[src/rtl/exc_trap_ctrl.sv]
// rtl/exc_trap_ctrl.sv - exception/interrupt sequencer and CP0 SR/Cause/EPC/PRId owner
module exc_trap_ctrl #(
    parameter logic [31:0] HANDLER_ADDR = 32'h0000_4180,
    parameter logic [31:0] PRID         = 32'h4D49_5053,
    parameter int          INT_W        = 6
) (
    input  logic             clk,
    input  logic             reset,
    input  logic [INT_W-1:0] HWInt,
    input  logic             ErrorRlE,
    input  logic [31:0]      PCE,
    input  logic             BDE,
    input  logic             EretE,
    input  logic             MulBusyE,
    input  logic             CP0WeE,
    input  logic [4:0]       CP0AddrE,
    input  logic [31:0]      CP0WDataE,
    output logic [31:0]      CP0RData,
    output logic             InterruptRequest,
    output logic             Nullify,
    output logic             StallFD,
    output logic             RedirectValid,
    output logic [31:0]      RedirectPC,
    output logic             EXL
);

    typedef enum logic [1:0] {S_RUN, S_DRAIN, S_TRAP, S_RETURN} state_t;

    state_t             state_q, state_d;
    logic [INT_W-1:0]   im_q, im_d;
    logic [INT_W-1:0]   ip_q, ip_d;
    logic               ie_q, ie_d;
    logic               exl_q, exl_d;
    logic               bd_q, bd_d;
    logic               irq_q, irq_d;
    logic [4:0]         exc_code_q, exc_code_d;
    logic [31:0]        epc_q, epc_d;

    logic               int_pend;
    logic               trap_entry;
    logic               trap_irq;
    logic [4:0]         trap_code;
    logic               cp0_wr;

    assign int_pend = (|(HWInt & im_q)) & ie_q & ~exl_q & (PCE != 32'd0);
    assign EXL      = exl_q;

    always_comb begin
        state_d          = state_q;
        trap_entry       = 1'b0;
        trap_irq         = 1'b0;
        trap_code        = 5'd0;
        Nullify          = 1'b0;
        RedirectValid    = 1'b0;
        RedirectPC       = 32'd0;
        InterruptRequest = 1'b0;
        StallFD          = 1'b0;
        case (state_q)
            S_RUN: begin
                if (ErrorRlE) begin
                    state_d    = S_TRAP;
                    trap_entry = 1'b1;
                    trap_code  = 5'd10;
                end else if (int_pend && MulBusyE) begin
                    state_d = S_DRAIN;
                end else if (int_pend) begin
                    state_d    = S_TRAP;
                    trap_entry = 1'b1;
                    trap_irq   = 1'b1;
                end else if (EretE) begin
                    state_d = S_RETURN;
                end
            end
            S_DRAIN: begin
                // Losing the interrupt wins over the multiplier finishing: no reason left to trap.
                StallFD = 1'b1;
                if (!int_pend) begin
                    state_d = S_RUN;
                end else if (!MulBusyE) begin
                    state_d    = S_TRAP;
                    trap_entry = 1'b1;
                    trap_irq   = 1'b1;
                end
            end
            S_TRAP: begin
                Nullify          = 1'b1;
                RedirectValid    = 1'b1;
                RedirectPC       = HANDLER_ADDR;
                InterruptRequest = irq_q;
                state_d          = S_RUN;
            end
            S_RETURN: begin
                Nullify       = 1'b1;
                RedirectValid = 1'b1;
                RedirectPC    = epc_q;
                state_d       = S_RUN;
            end
            default: state_d = S_RUN;
        endcase
    end

    assign cp0_wr = CP0WeE && (state_q == S_RUN) && (state_d == S_RUN);

    always_comb begin
        im_d       = im_q;
        ie_d       = ie_q;
        exl_d      = exl_q;
        bd_d       = bd_q;
        irq_d      = irq_q;
        exc_code_d = exc_code_q;
        epc_d      = epc_q;
        ip_d       = HWInt;
        if (cp0_wr && CP0AddrE == 5'd12) begin
            im_d  = CP0WDataE[10 +: INT_W];
            exl_d = CP0WDataE[1];
            ie_d  = CP0WDataE[0];
        end
        if (cp0_wr && CP0AddrE == 5'd14) begin
            epc_d = CP0WDataE;
        end
        if (trap_entry) begin
            exc_code_d = trap_code;
            irq_d      = trap_irq;
            // A nested exception keeps the outer return point.
            if (!exl_q) begin
                epc_d = BDE ? (PCE - 32'd4) : PCE;
                bd_d  = BDE;
            end
        end
        if (state_q == S_TRAP) begin
            exl_d = 1'b1;
        end else if (state_q == S_RETURN) begin
            exl_d = 1'b0;
        end
    end

    always_ff @(posedge clk or negedge reset) begin
        if (!reset) begin
            state_q    <= S_RUN;
            im_q       <= '0;
            ip_q       <= '0;
            ie_q       <= 1'b0;
            exl_q      <= 1'b0;
            bd_q       <= 1'b0;
            irq_q      <= 1'b0;
            exc_code_q <= 5'd0;
            epc_q      <= 32'd0;
        end else begin
            state_q    <= state_d;
            im_q       <= im_d;
            ip_q       <= ip_d;
            ie_q       <= ie_d;
            exl_q      <= exl_d;
            bd_q       <= bd_d;
            irq_q      <= irq_d;
            exc_code_q <= exc_code_d;
            epc_q      <= epc_d;
        end
    end

    always_comb begin
        CP0RData = 32'd0;
        case (CP0AddrE)
            5'd12: begin
                CP0RData[10 +: INT_W] = im_q;
                CP0RData[1]           = exl_q;
                CP0RData[0]           = ie_q;
            end
            5'd13: begin
                CP0RData[31]          = bd_q;
                CP0RData[10 +: INT_W] = ip_q;
                CP0RData[6:2]         = exc_code_q;
            end
            5'd14:   CP0RData = epc_q;
            5'd15:   CP0RData = PRID;
            default: CP0RData = 32'd0;
        endcase
    end

endmodule

[config.mk]
export PLATFORM = ihp-sg13g2
export DESIGN_NAME = exc_trap_ctrl
export DESIGN_NICKNAME = d
export VERILOG_FILES = /design/src/rtl/exc_trap_ctrl.sv
export SDC_FILE = /design/constraint.sdc
export NUM_CORES = 1
export LEC_CHECK = 0
export BUFFER_PORTS_ARGS = -buffer_cell sg13g2_buf_2
export CORE_MARGIN = 20
export CORE_UTILIZATION = 55
export CTS_CLUSTER_DIAMETER = 40
export DETAILED_ROUTE_END_ITERATION = 8
export PLACE_DENSITY = 0.95
export SETUP_SLACK_MARGIN = 0.3
export SLEW_MARGIN = 20
export SYNTH_ARGS = -nofsm -noshare
export SYNTH_HDL_FRONTEND = slang
export SYNTH_SLANG_ARGS = --single-unit
[constraint.sdc]
create_clock -name clk -period 2.3 [get_ports clk]
set_input_delay 0 -clock clk [delete_from_list [all_inputs] [get_ports clk]]
set_output_delay 0 -clock clk [all_outputs]
set_load 0.03 [all_outputs]
After elaboration in Yosys (flattened, before gate mapping). Index checks and enable logic that the tools add are counted.

Bits in registers: 55. Input bits: 82. Output and inout bits: 69. Logic and storage cells: 68.

Add/sub/neg operators: 1. Equal/unequal tests: 7. Mux-type cells: 34. Bitwise operators: 5. Reductions and logical operators: 12.

Operators with widths (count): $mux W32 (4); $pmux W32 S2 (1); $reduce_bool A32 Y1 (1); $sub A32 B3 Y32 const B (1); $pmux W15 S2 (1); $pmux W6 S4 (1); $eq A5 B4 Y1 const B (4); $pmux W5 S3 (1); $mux W1 (12); $mux W2 (6); $pmux W2 S3 (2); $mux W4 (2); $and A6 B6 Y6 (1); $pmux W1 S2 (3); $reduce_or A6 Y1 (1); $logic_and A1 B1 Y1 (5); $eq A2 B2 Y1 const B (2); $logic_not A2 Y1 (2); $and A1 B1 Y1 (3); $mux W3 (1); $reduce_bool A3 Y1 (1); $eq A2 B1 Y1 const B (1); $reduce_and A2 Y1 (1); $reduce_or A2 Y1 (1); $not A1 Y1 (1).

Longest topological paths before layout. Gate-level depths: netlist of the first run.

Word-level depth: 15. Mapped depth: 11.

Worst setup path before layout of the first run. OpenSTA, ideal clock, no wires.

Path type: register -> register. Start point: register state_q[1]. End point: register epc_q[18]. Arrival: 1.200 ns. Slack: 0.978 ns. Stages on the path, launching flop included: 10. Path buffers: 4. Clock period less this slack: 1.322 ns. Cells stage by stage: dfrbpq_1 buf_1 nor4_1 nand3_1 a21o_1 buf_2 nand2b_1 buf_4 buf_8 o21ai_1.

Longest elaborated chain between the ends: 11. Elaborated cells on any way between the ends: 20. Classes of those cells: 3 x eq/ne; 11 x mux; 6 x reduce/logical.

RTL lines: start, declared (RTL line 29) `state_t state_q, state_d;`; start signal, assigned (RTL line 149) `state_q <= state_d;`; $mux W2 (RTL line 70) `end else if (EretE) begin`; $mux W2 (RTL line 66) `end else if (int_pend) begin`; $mux W2 (RTL line 64) `end else if (int_pend && MulBusyE) begin`; $mux W2 (RTL line 60) `if (ErrorRlE) begin`; $pmux W2 S3 (RTL line 58) `case (state_q)`; $logic_not A2 Y1 (RTL line 102) `assign cp0_wr = CP0WeE && (state_q == S_RUN) && (state_d == S_RUN);`; $logic_and A1 B1 Y1 (RTL line 102); $logic_and A1 B1 Y1 (RTL line 118) `if (cp0_wr && CP0AddrE == 5'd14) begin`; $mux W32 (RTL line 118); $mux W32 (RTL line 125) `if (!exl_q) begin`; $mux W32 (*) (RTL line 121) `if (trap_entry) begin`; end signal, assigned (RTL line 157) `epc_q <= epc_d;`; end, declared (RTL line 37) `logic [31:0] epc_q, epc_d;`.

Every way passes the cells marked *; elsewhere a longest branch is shown, timed or not. A chain may end at the register's enable or synchronous reset.

Worst setup path in the final report of the first run.
Start point: register state_q[1]. End point: register epc_q[24].

The elaborated chain is that of the path after synthesis.

==> summary.md, run 1 <==
| Metric | Value |
|---|---|
| Initial drt markers | 455 |
| Vias | 4126 |
| CTS tree | done |
| Global-route wire length before repair | 29.8 mm |
| Worst clock skew | 0.0120 ns |
| Startpoint types | flip-flop |
| Initial DRT Pass Iterations | 4 |
| Pwr Density | 334 mW/mm² |
| DRT antenna net count | 0 |
| RSZ-0062 raised after global routing | false |
| Core area | 0.0107 mm² |
| Max-slew violation count | 0 |
| CP max FO | 8 |
| Final Instance Area | 0.00810 mm² |
| Die Ht | 145 µm |
| Max-Cap Viols | 0 |
| Top_reg_cell synth | dfrbpq_1 |
| Slew headroom | 74.5% |
| Final setup fails | 0 |
| Cells after synthesis | 408 |
| Fin Setup TNS | 0 ns |
| Crit-path leading delay family | buffers and inverters |
| Placer Congestion | 0.596 |
| Top Ports | 151 |
| Peak supply drop | 3.00 mV |
| Largest net degree at the start of global routing | 9 |
| Fmax achieved | 556 MHz |
| Root Buffer Master | buf_4 |
| Final hold vios | 0 |
| Total GRT Usage | 12.7% |
| Final HPWL DP | 15.2 mm |
| Inserted tap cell count | 0 |
| Synth area leaders | dfrbpq_1 (41%), and2_1 (6.4%), a22oi_1 (5.2%) |
| WP data arrival | 1.89 ns |
| Sequential share of the synthesized area | 41.3% |
| Share of Yosys cell area claimed by the top area cell type | 41.3% |
| Clock Path Buffers | 2 |
| Hold crit path type | primary input to flip-flop |
| Drt via density | 6.76 |
| Setup bufs post-CTS | 0 |
| Avg WL per Cell | 33.2 µm |
| Status | finished clean |
| Initial antenna violation count | 0 |
| Most frequent cell after synthesis | dfrbpq_1 |
| Initial core utilization | 56.7% |
| Cells along the critical path | buf_1 -> nor2_1 -> nand3_1 -> o21ai_1 -> buf_1 -> buf_1 -> buf_1 -> a22oi_1 -> o21ai_1 |
| Syn Area/Cell | 14.8 µm² |
| Antenna cells | 0 |
| Post-synth top area cell | dfrbpq_1 |
| Yosys warnings | 1 |
| Layout Nets | 689 |
| Die Wd | 145 µm |
| Crit path kind | flip-flop to flip-flop |
| I/O Buffers | 150 |
| Static Leakage | 230 nW |
| Max incr delay on CP | 0.22 ns |
| Layout cell share with drive strength beyond 1 | 27.2% |
| Area grow syn2layout | 33.8% |
| Seq cells post-synth | 51 |
| Crit. End Element | flip-flop |
| Htree depth | 3 |
| Post-Route WL | 20.3 mm |
| Syn nets | 490 |
| Tcrit/Tclk final | 78.2% |
| Minimum hold slack | 0.00598 ns |
| Library cells used by synthesis | 32 |
| CTS sink count | 51 |
| Fill count | 435 |
| Slew at the pin closest to its max-slew limit | 0.639 ns |
| Std-Cell Rows | 27 |
| Die area | 0.0210 mm² |
| Most frequent cells after synthesis | dfrbpq_1 (51), and2_1 (43), inv_1 (42), o21ai_1 (34), a22oi_1 (29) |
| Max-fanout violation count | 0 |
| Post-Syn Area | 0.00605 mm² |
| Critical path's slowest cell | dfrbpq_1 |
| Worst-path clk slew | 0.06 ns |
| # DRC | 0 |
| WP buf/inv | 4 |
| CP dominant cell by count | buf_1 |
| Num CTS Buffers | 9 |
| Overflow after GRT | 0 |
| Final min period | 1.80 ns |
| Critical Path RT | 2.40 ns |
| Skew-Pair Late Insertion Delay | 0.24 ns |
| Vias in the first global route | 3918 |
| Placed inst area | 0.00734 mm² |
timing repair:
| item | 4_1_cts | 5_1_grt |
|---|---|---|
| resized for setup | 0 | 0 |
| hold buffers | 37 | 0 |
| endpoints found under the setup margin | 0 | 0 |
| hold endpoints to repair | 44 | 0 |
worst reg2reg max path, stage by stage, from the launching register on:
cell	delay (ns)
dfrbpq_1	0.22
buf_1	0.15
nor2_1	0.17
nand3_1	0.14
o21ai_1	0.22
buf_1	0.21
buf_1	0.20
buf_1	0.19
a22oi_1	0.11
o21ai_1	0.06
worst paths after layout:
kind | start | endpoint | slack [ns] | cells after the start
setup / recovery | state_q[1] | epc_q[24] | 0.50 | 9
hold / removal | PCE[0] | epc_q[0] | 0.006 | 3
setup reg to reg | state_q[1] | epc_q[24] | 0.50 | 9
hold reg to reg | epc_q[15] | epc_q[15] | 0.33 | 2
max in group asynchronous | reset | epc_q[3] | 1.71 | 3
min in group asynchronous | reset | state_q[0] | 0.02 | 1
sequential cells by signal, summed over array words and instances, names as in the netlist:
| signal | count |
|---|---|
| ip_q | 6 |
| exc_code_q | 1 |
| bd_q | 1 |
| state_q | 2 |
| epc_q | 32 |
| irq_q | 1 |
| im_q | 6 |
| ie_q | 1 |
| EXL | 1 |
cell usage in the layout (no fill, tap or decap), types with 2 or more instances in the layout:
| cell | n |
|---|---|
| nand3_1 | 8 |
| nand3b_1 | 2 |
| o21ai_1 | 34 |
| nor4_1 | 12 |
| dfrbpq_1 | 51 |
| buf_1 | 31 |
| nor2b_1 | 10 |
| a21o_1 | 13 |
| dlygate4sd3_1 | 37 |
| buf_2 | 150 |
| inv_1 | 47 |
| nand2_1 | 15 |
| xor2_1 | 17 |
| a22oi_1 | 29 |
| nor4_2 | 4 |
| nand2b_1 | 6 |
| and3_1 | 3 |
| buf_4 | 9 |
| a221oi_1 | 14 |
| nor3_1 | 13 |
| xnor2_1 | 6 |
| or2_1 | 7 |
| mux2_1 | 10 |
| a21oi_1 | 10 |
| and2_1 | 43 |
| nor2_1 | 23 |
cell families after synthesis:
kind of cell    after synthesis  share of synthesized area, %
simple gates                151                          23.3
compound gates              101                          18.1
buf+inv                      72                          8.75
flops                        51                          41.3
xor+xnor                     23                          5.52
mux                          10                          3.00
per-layer routing:
metal   part of all wire (%)  up-vias  track usage [%]  routed length [µm]
Metal1                     -     1844                -                   -
Metal2                    49     1973             34.1                9910
Metal3                    40      309             17.5                8130
Metal4                    11        0             1.67                2220
Metal5                     0        -                0                   0
where the power goes:
group	internal, mW	switching, mW
clock network	0.151	0.211
registers	1.58	0.165
logic	0.256	0.335
total	1.99	0.711
area by class of cell:
| type | instances | area (µm²) | area share, % |
|---|---|---|---|
| Multi-Input combinational cell | 285 | 3020 | 37.3 |
| Sequential cell | 51 | 2500 | 30.8 |
| Timing Repair Buffer | 218 | 2190 | 27.0 |
| Inverter | 42 | 229 | 2.82 |
| Clock buffer | 9 | 131 | 1.61 |
| Clock inverter | 5 | 27.2 | 0.336 |
through the flow:
step | power, mW | utilization [%] | instances | setup WS (ns)
6_report | 2.70 | 75.8 | 610 | 0.501
5_1_grt | 2.79 | 75.8 | 610 | 0.401
4_1_cts | 2.64 | 75.8 | 610 | 0.615
3_5_place_dp | 2.27 | 68.7 | 559 | 0.478
3_3_place_gp | 2.22 | 68.7 | 559 | 0.642
2_1_floorplan | 2.00 | - | 408 | 0.978
Note: power is estimated with default switching activity, not from simulation.
==> inputs of run 2 (changes only) <==
--- a/config.mk
+++ b/config.mk
@@ -5,12 +5,13 @@
 export SDC_FILE = /design/constraint.sdc
 export NUM_CORES = 1
 export LEC_CHECK = 0
+export ABC_AREA = 1
 export BUFFER_PORTS_ARGS = -buffer_cell sg13g2_buf_2
 export CORE_MARGIN = 20
-export CORE_UTILIZATION = 55
+export CORE_UTILIZATION = 53
 export CTS_CLUSTER_DIAMETER = 40
 export DETAILED_ROUTE_END_ITERATION = 8
-export PLACE_DENSITY = 0.95
+export PLACE_DENSITY = 0.93
 export SETUP_SLACK_MARGIN = 0.3
 export SLEW_MARGIN = 20
 export SYNTH_ARGS = -nofsm -noshare
==> constraint.sdc (replaced) <==
create_clock -name clk -period 1.7 [get_ports clk]
set_input_delay 0 -clock clk [delete_from_list [all_inputs] [get_ports clk]]
set_output_delay 0 -clock clk [all_outputs]
set_load 0.03 [all_outputs]
==> run 2 against run 1 <==
Against the previous run:
- die area grew 16%
- largest power group unchanged
- combinational power grew 110%
- total power grew 55%
- critical path depth grew 8
- clock skew shrank 0.0075 ns
- core utilization shrank 2.3 points
- register-to-register slack lost 0.49 ns
- worst setup slack lost 0.49 ns
- clock-buffer cell count is the same
- sequential share of layout area shrank 4.8 points
- first-iteration DRC count grew 16%
- final area grew 19%
==> summary.md, run 2 <==
| Metric | Value |
|---|---|
| Layout cell share with drive strength beyond 1 | 39.2% (+12 points) |
| Crit. End Element | flip-flop |
| Initial antenna violation count | 0 (unchanged) |
| Core area | 0.0131 mm² (+23%) |
| Max-Cap Viols | 0 (unchanged) |
| Startpoint types | flip-flop |
| Critical Path RT | 1.81 ns (-0.59 ns) |
| Top_reg_cell synth | dfrbpq_1 |
| Area grow syn2layout | 35.0% |
| Largest register FFs | 32 (unchanged) |
| Share of Yosys cell area claimed by the top area cell type | 35.0% (-6.3 points) |
| Slew headroom | 84.9% (+10 points) |
| Max-fanout violation count | 0 (unchanged) |
| Status | finished clean |
| Pwr Total | 4.18 mW (+55%) |
| Crit path kind | flip-flop to flip-flop |
| Fill count | 581 (+34%) |
| Sequential share of the synthesized area | 35.0% (-6.3 points) |
| Skew-Pair Late Insertion Delay | 0.23 ns (about the same) |
| Post-Syn Area | 0.00715 mm² (+18%) |
| Overflow after GRT | 0 (unchanged) |
| Fmax achieved | 592 MHz (+6.6%) |
| Top Ports | 151 (unchanged) |
| Critical path's slowest cell | dfrbpq_2 |
| Die Wd | 156 µm (+7.7%) |
| Most frequent cells after synthesis | nand2_1 (78), inv_1 (68), nor2_1 (62), nand3_1 (56), nor2b_1 (53) |
| Post-place setup slack | 0.0122 ns (-0.466 ns) |
| Final hold vios | 0 (unchanged) |
| Max-slew violation count | 0 (unchanged) |
| Hold Crit Start | CP0WDataE[16] |
| Peak supply drop | 6.03 mV (+100%) |
| Syn nets | 651 (+33%) |
| Most frequent cell after synthesis | nand2_1 |
| Htree depth | 3 (unchanged) |
| Slew at the pin closest to its max-slew limit | 0.380 ns (-0.259 ns) |
| Std-Cell Rows | 30 (+11%) |
| Hold crit path type | primary input to flip-flop |
| Root Buffer Master | buf_4 |
| CP max FO | 7 (-1) |
| Global-route wire length before repair | 30.9 mm (+3.5%) |
| Num CTS Buffers | 9 (unchanged) |
| DRT antenna net count | 0 (unchanged) |
| Setup WS post-layout | 0.0120 ns (-0.489 ns) |
| RR Startpoint | im_q[3] |
| Final setup fails | 0 (unchanged) |
| Biggest regs | epc_q: 32 flops, im_q: 6 flops, ip_q: 6 flops |
| Library cells used by synthesis | 32 (unchanged) |
| Initial core utilization | 54.5% (-2.2 points) |
| Final HPWL DP | 16.1 mm (+5.4%) |
| Avg WL per Cell | 28.1 µm (-15%) |
| Origin of the worst setup path | im_q[3] |
| Synth area leaders | dfrbpq_1 (35%), nand2_1 (7.9%), nand3_1 (7.1%) |
| Leading cell type in the layout, fill and taps excluded | buf_2 |
| CP dominant cell by count | nand2_1 |
| Initial drt markers | 526 (+16%) |
| WP data arrival | 1.80 ns (-0.09 ns) |
| Post-Route WL | 22.6 mm (+11%) |
| Reg with most FFs | epc_q |
| CTS tree | done |
| Tcrit/Tclk final | 99.3% (+21 points) |
| Yosys warnings | 1 (unchanged) |
| Commonest cells after routing, fill and taps aside | buf_2 (163), inv_1 (72), nand2_1 (71) |
| Drt via density | 6.16 (-9.0%) |
| Die Ht | 156 µm (+7.7%) |
| Die area | 0.0244 mm² (+16%) |
| Total GRT Usage | 11.2% (-1.5 points) |
| Worst clock skew | 0.00453 ns (-0.00751 ns) |
| Largest net degree at the start of global routing | 9 (unchanged) |
| Antenna cells | 0 (unchanged) |
| Register area | 0.00251 mm² (+0.51%) |
| Core Util, Final | 73.6% (-2.3 points) |
| Post-synth top area cell | dfrbpq_1 |
| Clock Path Buffers | 2 (unchanged) |
| Vias | 4944 (+20%) |
| Placer Congestion | 0.545 (-8.5%) |
| Cells along the critical path | nand2_1 -> nand3_1 -> nor2_2 -> nor2_2 -> buf_1 -> buf_1 -> nand2_1 -> nand2_1 -> nand2_2 -> a21oi_2 -> nand3_1 -> buf_2 -> buf_16 -> buf_8 -> nor2b_2 -> nor2b_1 -> nand2_2 |
| I/O Buffers | 150 (unchanged) |
| Cells after synthesis | 569 (+39%) |
| Syn Area/Cell | 12.6 µm² (-15%) |
| Static Leakage | 304 nW (+32%) |
| Final min period | 1.69 ns (-0.111 ns) |
| # DRC | 0 (unchanged) |
| RSZ-0062 raised after global routing | true |
| Initial DRT Pass Iterations | 5 (+1) |
| Vias in the first global route | 4581 (+17%) |
| Inserted tap cell count | 0 (unchanged) |
| Pwr Density | 433 mW/mm² (+30%) |
| Multi-input logic area | 0.00389 mm² (+29%) |
| Worst-path clk slew | 0.05 ns (about the same) |
| Max incr delay on CP | 0.20 ns (-0.02 ns) |
| Seq cells post-synth | 51 (unchanged) |
| Layout Nets | 882 (+28%) |
| CTS sink count | 51 (unchanged) |
==> run 2: worst max-delay path, delay by kind of cell, from the launching register on <==
family	cells	cell delay, ns
compound gates	1	0.09
simple gates	11	0.77
buf+inv	5	0.50
flops	1	0.20
==> run 2: what timing repair did <==
action,CTS,global route
setup endpoints to repair,38,56
gates resized for setup,29,72
hold buffers,14,0
pin swaps,8,11
gates cloned,0,0
endpoints found under the hold margin,14,0
setup buffers,25,15
==> run 2: power by group <==
part / internal [mW] / switching, mW
clock: 0.204 / 0.278
combinational: 0.543 / 0.721
sequential: 2.22 / 0.214
total: 2.96 / 1.21
==> run 2: cells by family after synthesis <==
logic type | share of synthesized area [%]
buf+inv | 12.4
flops | 35.0
compound gates | 8.10
xor+xnor | 0.406
simple gates | 44.1
==> run 2: layout make-up <==
type | instances | share of cell area, %
clock buffers | 9 | 1.35
inverters | 75 | 4.42
flip-flops and latches | 51 | 26.0
repair buffers | 249 | 27.6
multi-input cells | 414 | 40.3
clock inverters | 5 | 0.282
==> run 2: metal layers <==
metal	track usage, %	share of wire (%)	up-vias	routed length (µm)
Metal1	-	-	2279	-
Metal2	29.6	50	2270	11200
Metal3	15.9	39	389	8800
Metal4	1.28	11	6	2530
Metal5	0	0.080	-	18
==> run 2: per-stage QoR <==
stage	area (µm²)	setup TNS, ns	hold slack [ns]	cells
3_5_place_dp	8390	0	0.101	735
2_1_floorplan	7150	0	0.0322	569
5_1_grt	9650	-1.66	0.0120	803
4_1_cts	9040	0	0.0172	788
3_3_place_gp	8390	0	0.0978	735
6_report	9650	0	0.0202	803
==> run 2: path summary, 6_finish.rpt <==
path,to,slack (ns),cells after the start
min in group asynchronous,ip_q[3],0.03,1
max,epc_q[14],0.01,17
min,epc_q[16],0.02,4
max in group asynchronous,epc_q[29],1.09,3
max reg2reg,epc_q[14],0.01,17
min reg2reg,epc_q[20],0.31,2
==> inputs of run 3 (changes only) <==
--- a/config.mk
+++ b/config.mk
@@ -8,10 +8,10 @@
 export ABC_AREA = 1
 export BUFFER_PORTS_ARGS = -buffer_cell sg13g2_buf_2
 export CORE_MARGIN = 20
-export CORE_UTILIZATION = 53
+export CORE_UTILIZATION = 56
 export CTS_CLUSTER_DIAMETER = 40
 export DETAILED_ROUTE_END_ITERATION = 8
-export PLACE_DENSITY = 0.93
+export PLACE_DENSITY = 0.95
 export SETUP_SLACK_MARGIN = 0.3
 export SLEW_MARGIN = 20
 export SYNTH_ARGS = -nofsm -noshare
==> constraint.sdc (replaced) <==
create_clock -name clk -period 2.2 [get_ports clk]
set_input_delay 0.22 -clock clk [delete_from_list [all_inputs] [get_ports clk]]
set_output_delay 0.22 -clock clk [all_outputs]
set_load 0.03 [all_outputs]
==> run 3 against run 2 <==
Against the previous run:
- register-to-register slack better by 0.47 ns
- final cell count down 7.2%
- via count down 13%
- clock skew about the same
- routed wire length down 19%
- global-route usage down 0.72 points
- combinational power down 34%
- flip-flop and latch count unchanged
- critical path type is now primary input to flip-flop
- critical endpoint is now epc_q[20]
- largest cell class unchanged
==> summary.md, run 3 (synthesis gave the netlist of run 2 again) <==
| Metric | Value |
|---|---|
| Root Buffer Master | buf_4 |
| Crit path kind | primary input to flip-flop |
| Fmax achieved | 573 MHz |
| Initial drt markers | 249 (-53%) |
| Hold Crit Start | HWInt[0] |
| Global-route wire length before repair | 28.0 mm (-9.4%) |
| Worst-case reg-to-reg path depth | 14 (-3) |
| DR WL Metal4 | 1.06 mm (-58%) |
| Fill count | 602 (+3.6%) |
| Max-fanout violation count | 0 (unchanged) |
| Die area | 0.0234 mm² (-4.0%) |
| Placed inst area | 0.00837 mm² (-0.19%) |
| Antenna cells | 0 (unchanged) |
| Top Ports | 151 (unchanged) |
| Vias | 4286 (-13%) |
| Status | finished clean |
| Worst clock skew | 0.00466 ns (+0.000129 ns) |
| Area grow syn2layout | 19.4% |
| Std-Cell Rows | 29 (-3.3%) |
| Total GRT Usage | 10.5% (-0.72 points) |
| Final min period | 1.74 ns |
| Final hold vios | 0 (unchanged) |
| Fin Setup TNS | 0 ns (unchanged) |
| Largest net degree at the start of global routing | 9 (unchanged) |
| Setup bufs post-CTS | 0 (-100%) |
| Max incr delay on CP | 0.29 ns (+0.09 ns) |
| Initial DRT Pass Iterations | 4 (-1) |
| Reg-to-reg endpoint | epc_q[20] |
| CTS tree | done |
| Hold Path Sink | ip_q[0] |
| Switching pwr | 0.843 mW (-31%) |
| Tcrit/Tclk final | 79.3% |
| Num CTS Buffers | 9 (unchanged) |
| Initial core utilization | 58.0% (+3.6 points) |
| Setup WS post-layout | 0.456 ns (+0.444 ns) |
| Largest register FFs | 32 (unchanged) |
| Critical Path RT | 2.32 ns (+0.51 ns) |
| RSZ-0062 raised after global routing | false |
| Slew at the pin closest to its max-slew limit | 0.328 ns (-0.0513 ns) |
| I/O Buffers | 150 (unchanged) |
| WP data arrival | 1.86 ns (+0.06 ns) |
| Max-slew violation count | 0 (unchanged) |
| Biggest regs | epc_q: 32 flops, im_q: 6 flops, ip_q: 6 flops |
| Layout Nets | 824 (-6.6%) |
| Critical path's slowest cell | nand3_1 |
| Drt via density | 5.75 (-6.6%) |
| Peak supply drop | 6.41 mV (+6.2%) |
| Part of the power in the clock network | 11.9% (+0.3 points) |
| Initial antenna violation count | 0 (unchanged) |
| # DRC | 0 (unchanged) |
| CP max FO | 8 (+1) |
| Placer Congestion | 0.550 (+0.86%) |
| DRT antenna net count | 0 (unchanged) |
| Skew-Pair Late Insertion Delay | 0.23 ns (about the same) |
| Htree depth | 3 (unchanged) |
| Avg WL per Cell | 24.6 µm (-12%) |
| Inserted tap cell count | 0 (unchanged) |
| Sw frac | 27.5% (-1.6 points) |
| RR Startpoint | im_q[4] |
| Clock Path Buffers | 2 (unchanged) |
| Worst hold path stage count | 1 (-3) |
| Comb power frac | 27.3% (-3.0 points) |
| Reg2reg setup slack | 0.48 ns (+0.47 ns) |
| CTS sink count | 51 (unchanged) |
| Core area | 0.0123 mm² (-6.1%) |
| Cts repair resizes | 0 (-100%) |
| Layout cell share with drive strength beyond 1 | 33.4% (-5.8 points) |
| Final Instance Area | 0.00853 mm² (-12%) |
| Post-Route WL | 18.3 mm (-19%) |
| Pwr Total | 3.07 mW (-27%) |
| Final setup fails | 0 (unchanged) |
| Slew headroom | 86.9% (+2.0 points) |
| Crit. End Element | flip-flop |
| Final HPWL DP | 15.8 mm (-1.8%) |
| CP dominant cell by count | nand2_2 |
| Static Leakage | 295 nW (-2.9%) |
| Overflow after GRT | 0 (unchanged) |
| Die Wd | 153 µm (-2.0%) |
| Commonest cells after routing, fill and taps aside | buf_2 (152), nand2_1 (78), inv_1 (73) |
| Hold-fix buffer count after cts | 0 (-14) |
| Worst-path clk slew | 0.05 ns (about the same) |
| Seq pwr share | 60.8% (+2.6 points) |
| Die Ht | 153 µm (-2.0%) |
| Max-Cap Viols | 0 (unchanged) |
| Metal3 WL | 7.43 mm (-16%) |
| Hold crit path type | primary input to flip-flop |
| Post-place setup slack | 0.255 ns (+0.243 ns) |
| Minimum hold slack | 0.0770 ns (+0.0568 ns) |
| Pwr Density | 359 mW/mm² (-17%) |
| Startpoint types | primary input |
| Reg with most FFs | epc_q |
| Internal power | 2.22 mW (-25%) |
| Vias in the first global route | 4184 (-8.7%) |
| Cells along the critical path | buf_2 -> inv_1 -> nand2_1 -> nor2_2 -> nand2_2 -> nor2_2 -> nand2_2 -> nand3_1 -> nand2_2 -> nor3_2 -> nand3_1 -> buf_4 -> buf_4 -> nor2b_1 -> nor2b_1 -> nand2_1 |
| Metal2 Wirelength | 9.84 mm (-12%) |
| Leading cell type in the layout, fill and taps excluded | buf_2 |
run 3: power groups by stage:
stage / logic [mW] / registers [mW] / clock network [mW]
final: 0.837 / 1.86 / 0.364
after global routing: 0.923 / 1.89 / 0.396
after CTS: 0.835 / 1.86 / 0.366
after detailed placement: 0.828 / 1.88 / 0
after global placement: 0.791 / 1.86 / 0
after floorplan: 0.591 / 1.82 / 0
run 3: metrics by stage:
step | instances | utilization (%)
global route | 745 | 69.3
CTS | 745 | 69.3
floorplan | 569 | -
detailed placement | 731 | 68.0
global placement | 731 | 68.0
finish | 745 | 69.3
run 3: metal layers:
layer / GRT usage (%) / up-vias / part of all wire, %
Metal3: 14.8 / 183 / 41
Metal4: 0.156 / 2 / 5.8
Metal5: 0 / - / 0.049
Metal2: 28.8 / 1940 / 54
Metal1: - / 2161 / -
run 3: area by class of cell:
cell class	count	area (µm²)	share of cell area (%)
Inverter	75	425	4.98
Clock buffer	9	131	1.53
Timing Repair Buffer	191	1690	19.8
Clock inverter	5	27.2	0.319
Multi-Input combinational cell	414	3760	44.1
Sequential cell	51	2500	29.3
run 3: worst max-delay path by stage:
stage | start | end | cells past startpoint
after floorplan | PCE[5] | epc_q[25] | 15
after global placement | PCE[5] | epc_q[0] | 16
after detailed placement | PCE[24] | epc_q[20] | 15
after CTS | PCE[24] | epc_q[20] | 15
after global routing | PCE[5] | epc_q[23] | 15
final | PCE[10] | epc_q[20] | 16
run 3: worst max-delay path: cells and delay by family:
family	cells	cell delay, ns
and+or+nand+nor	12	1.25
buffers and inverters	4	0.39
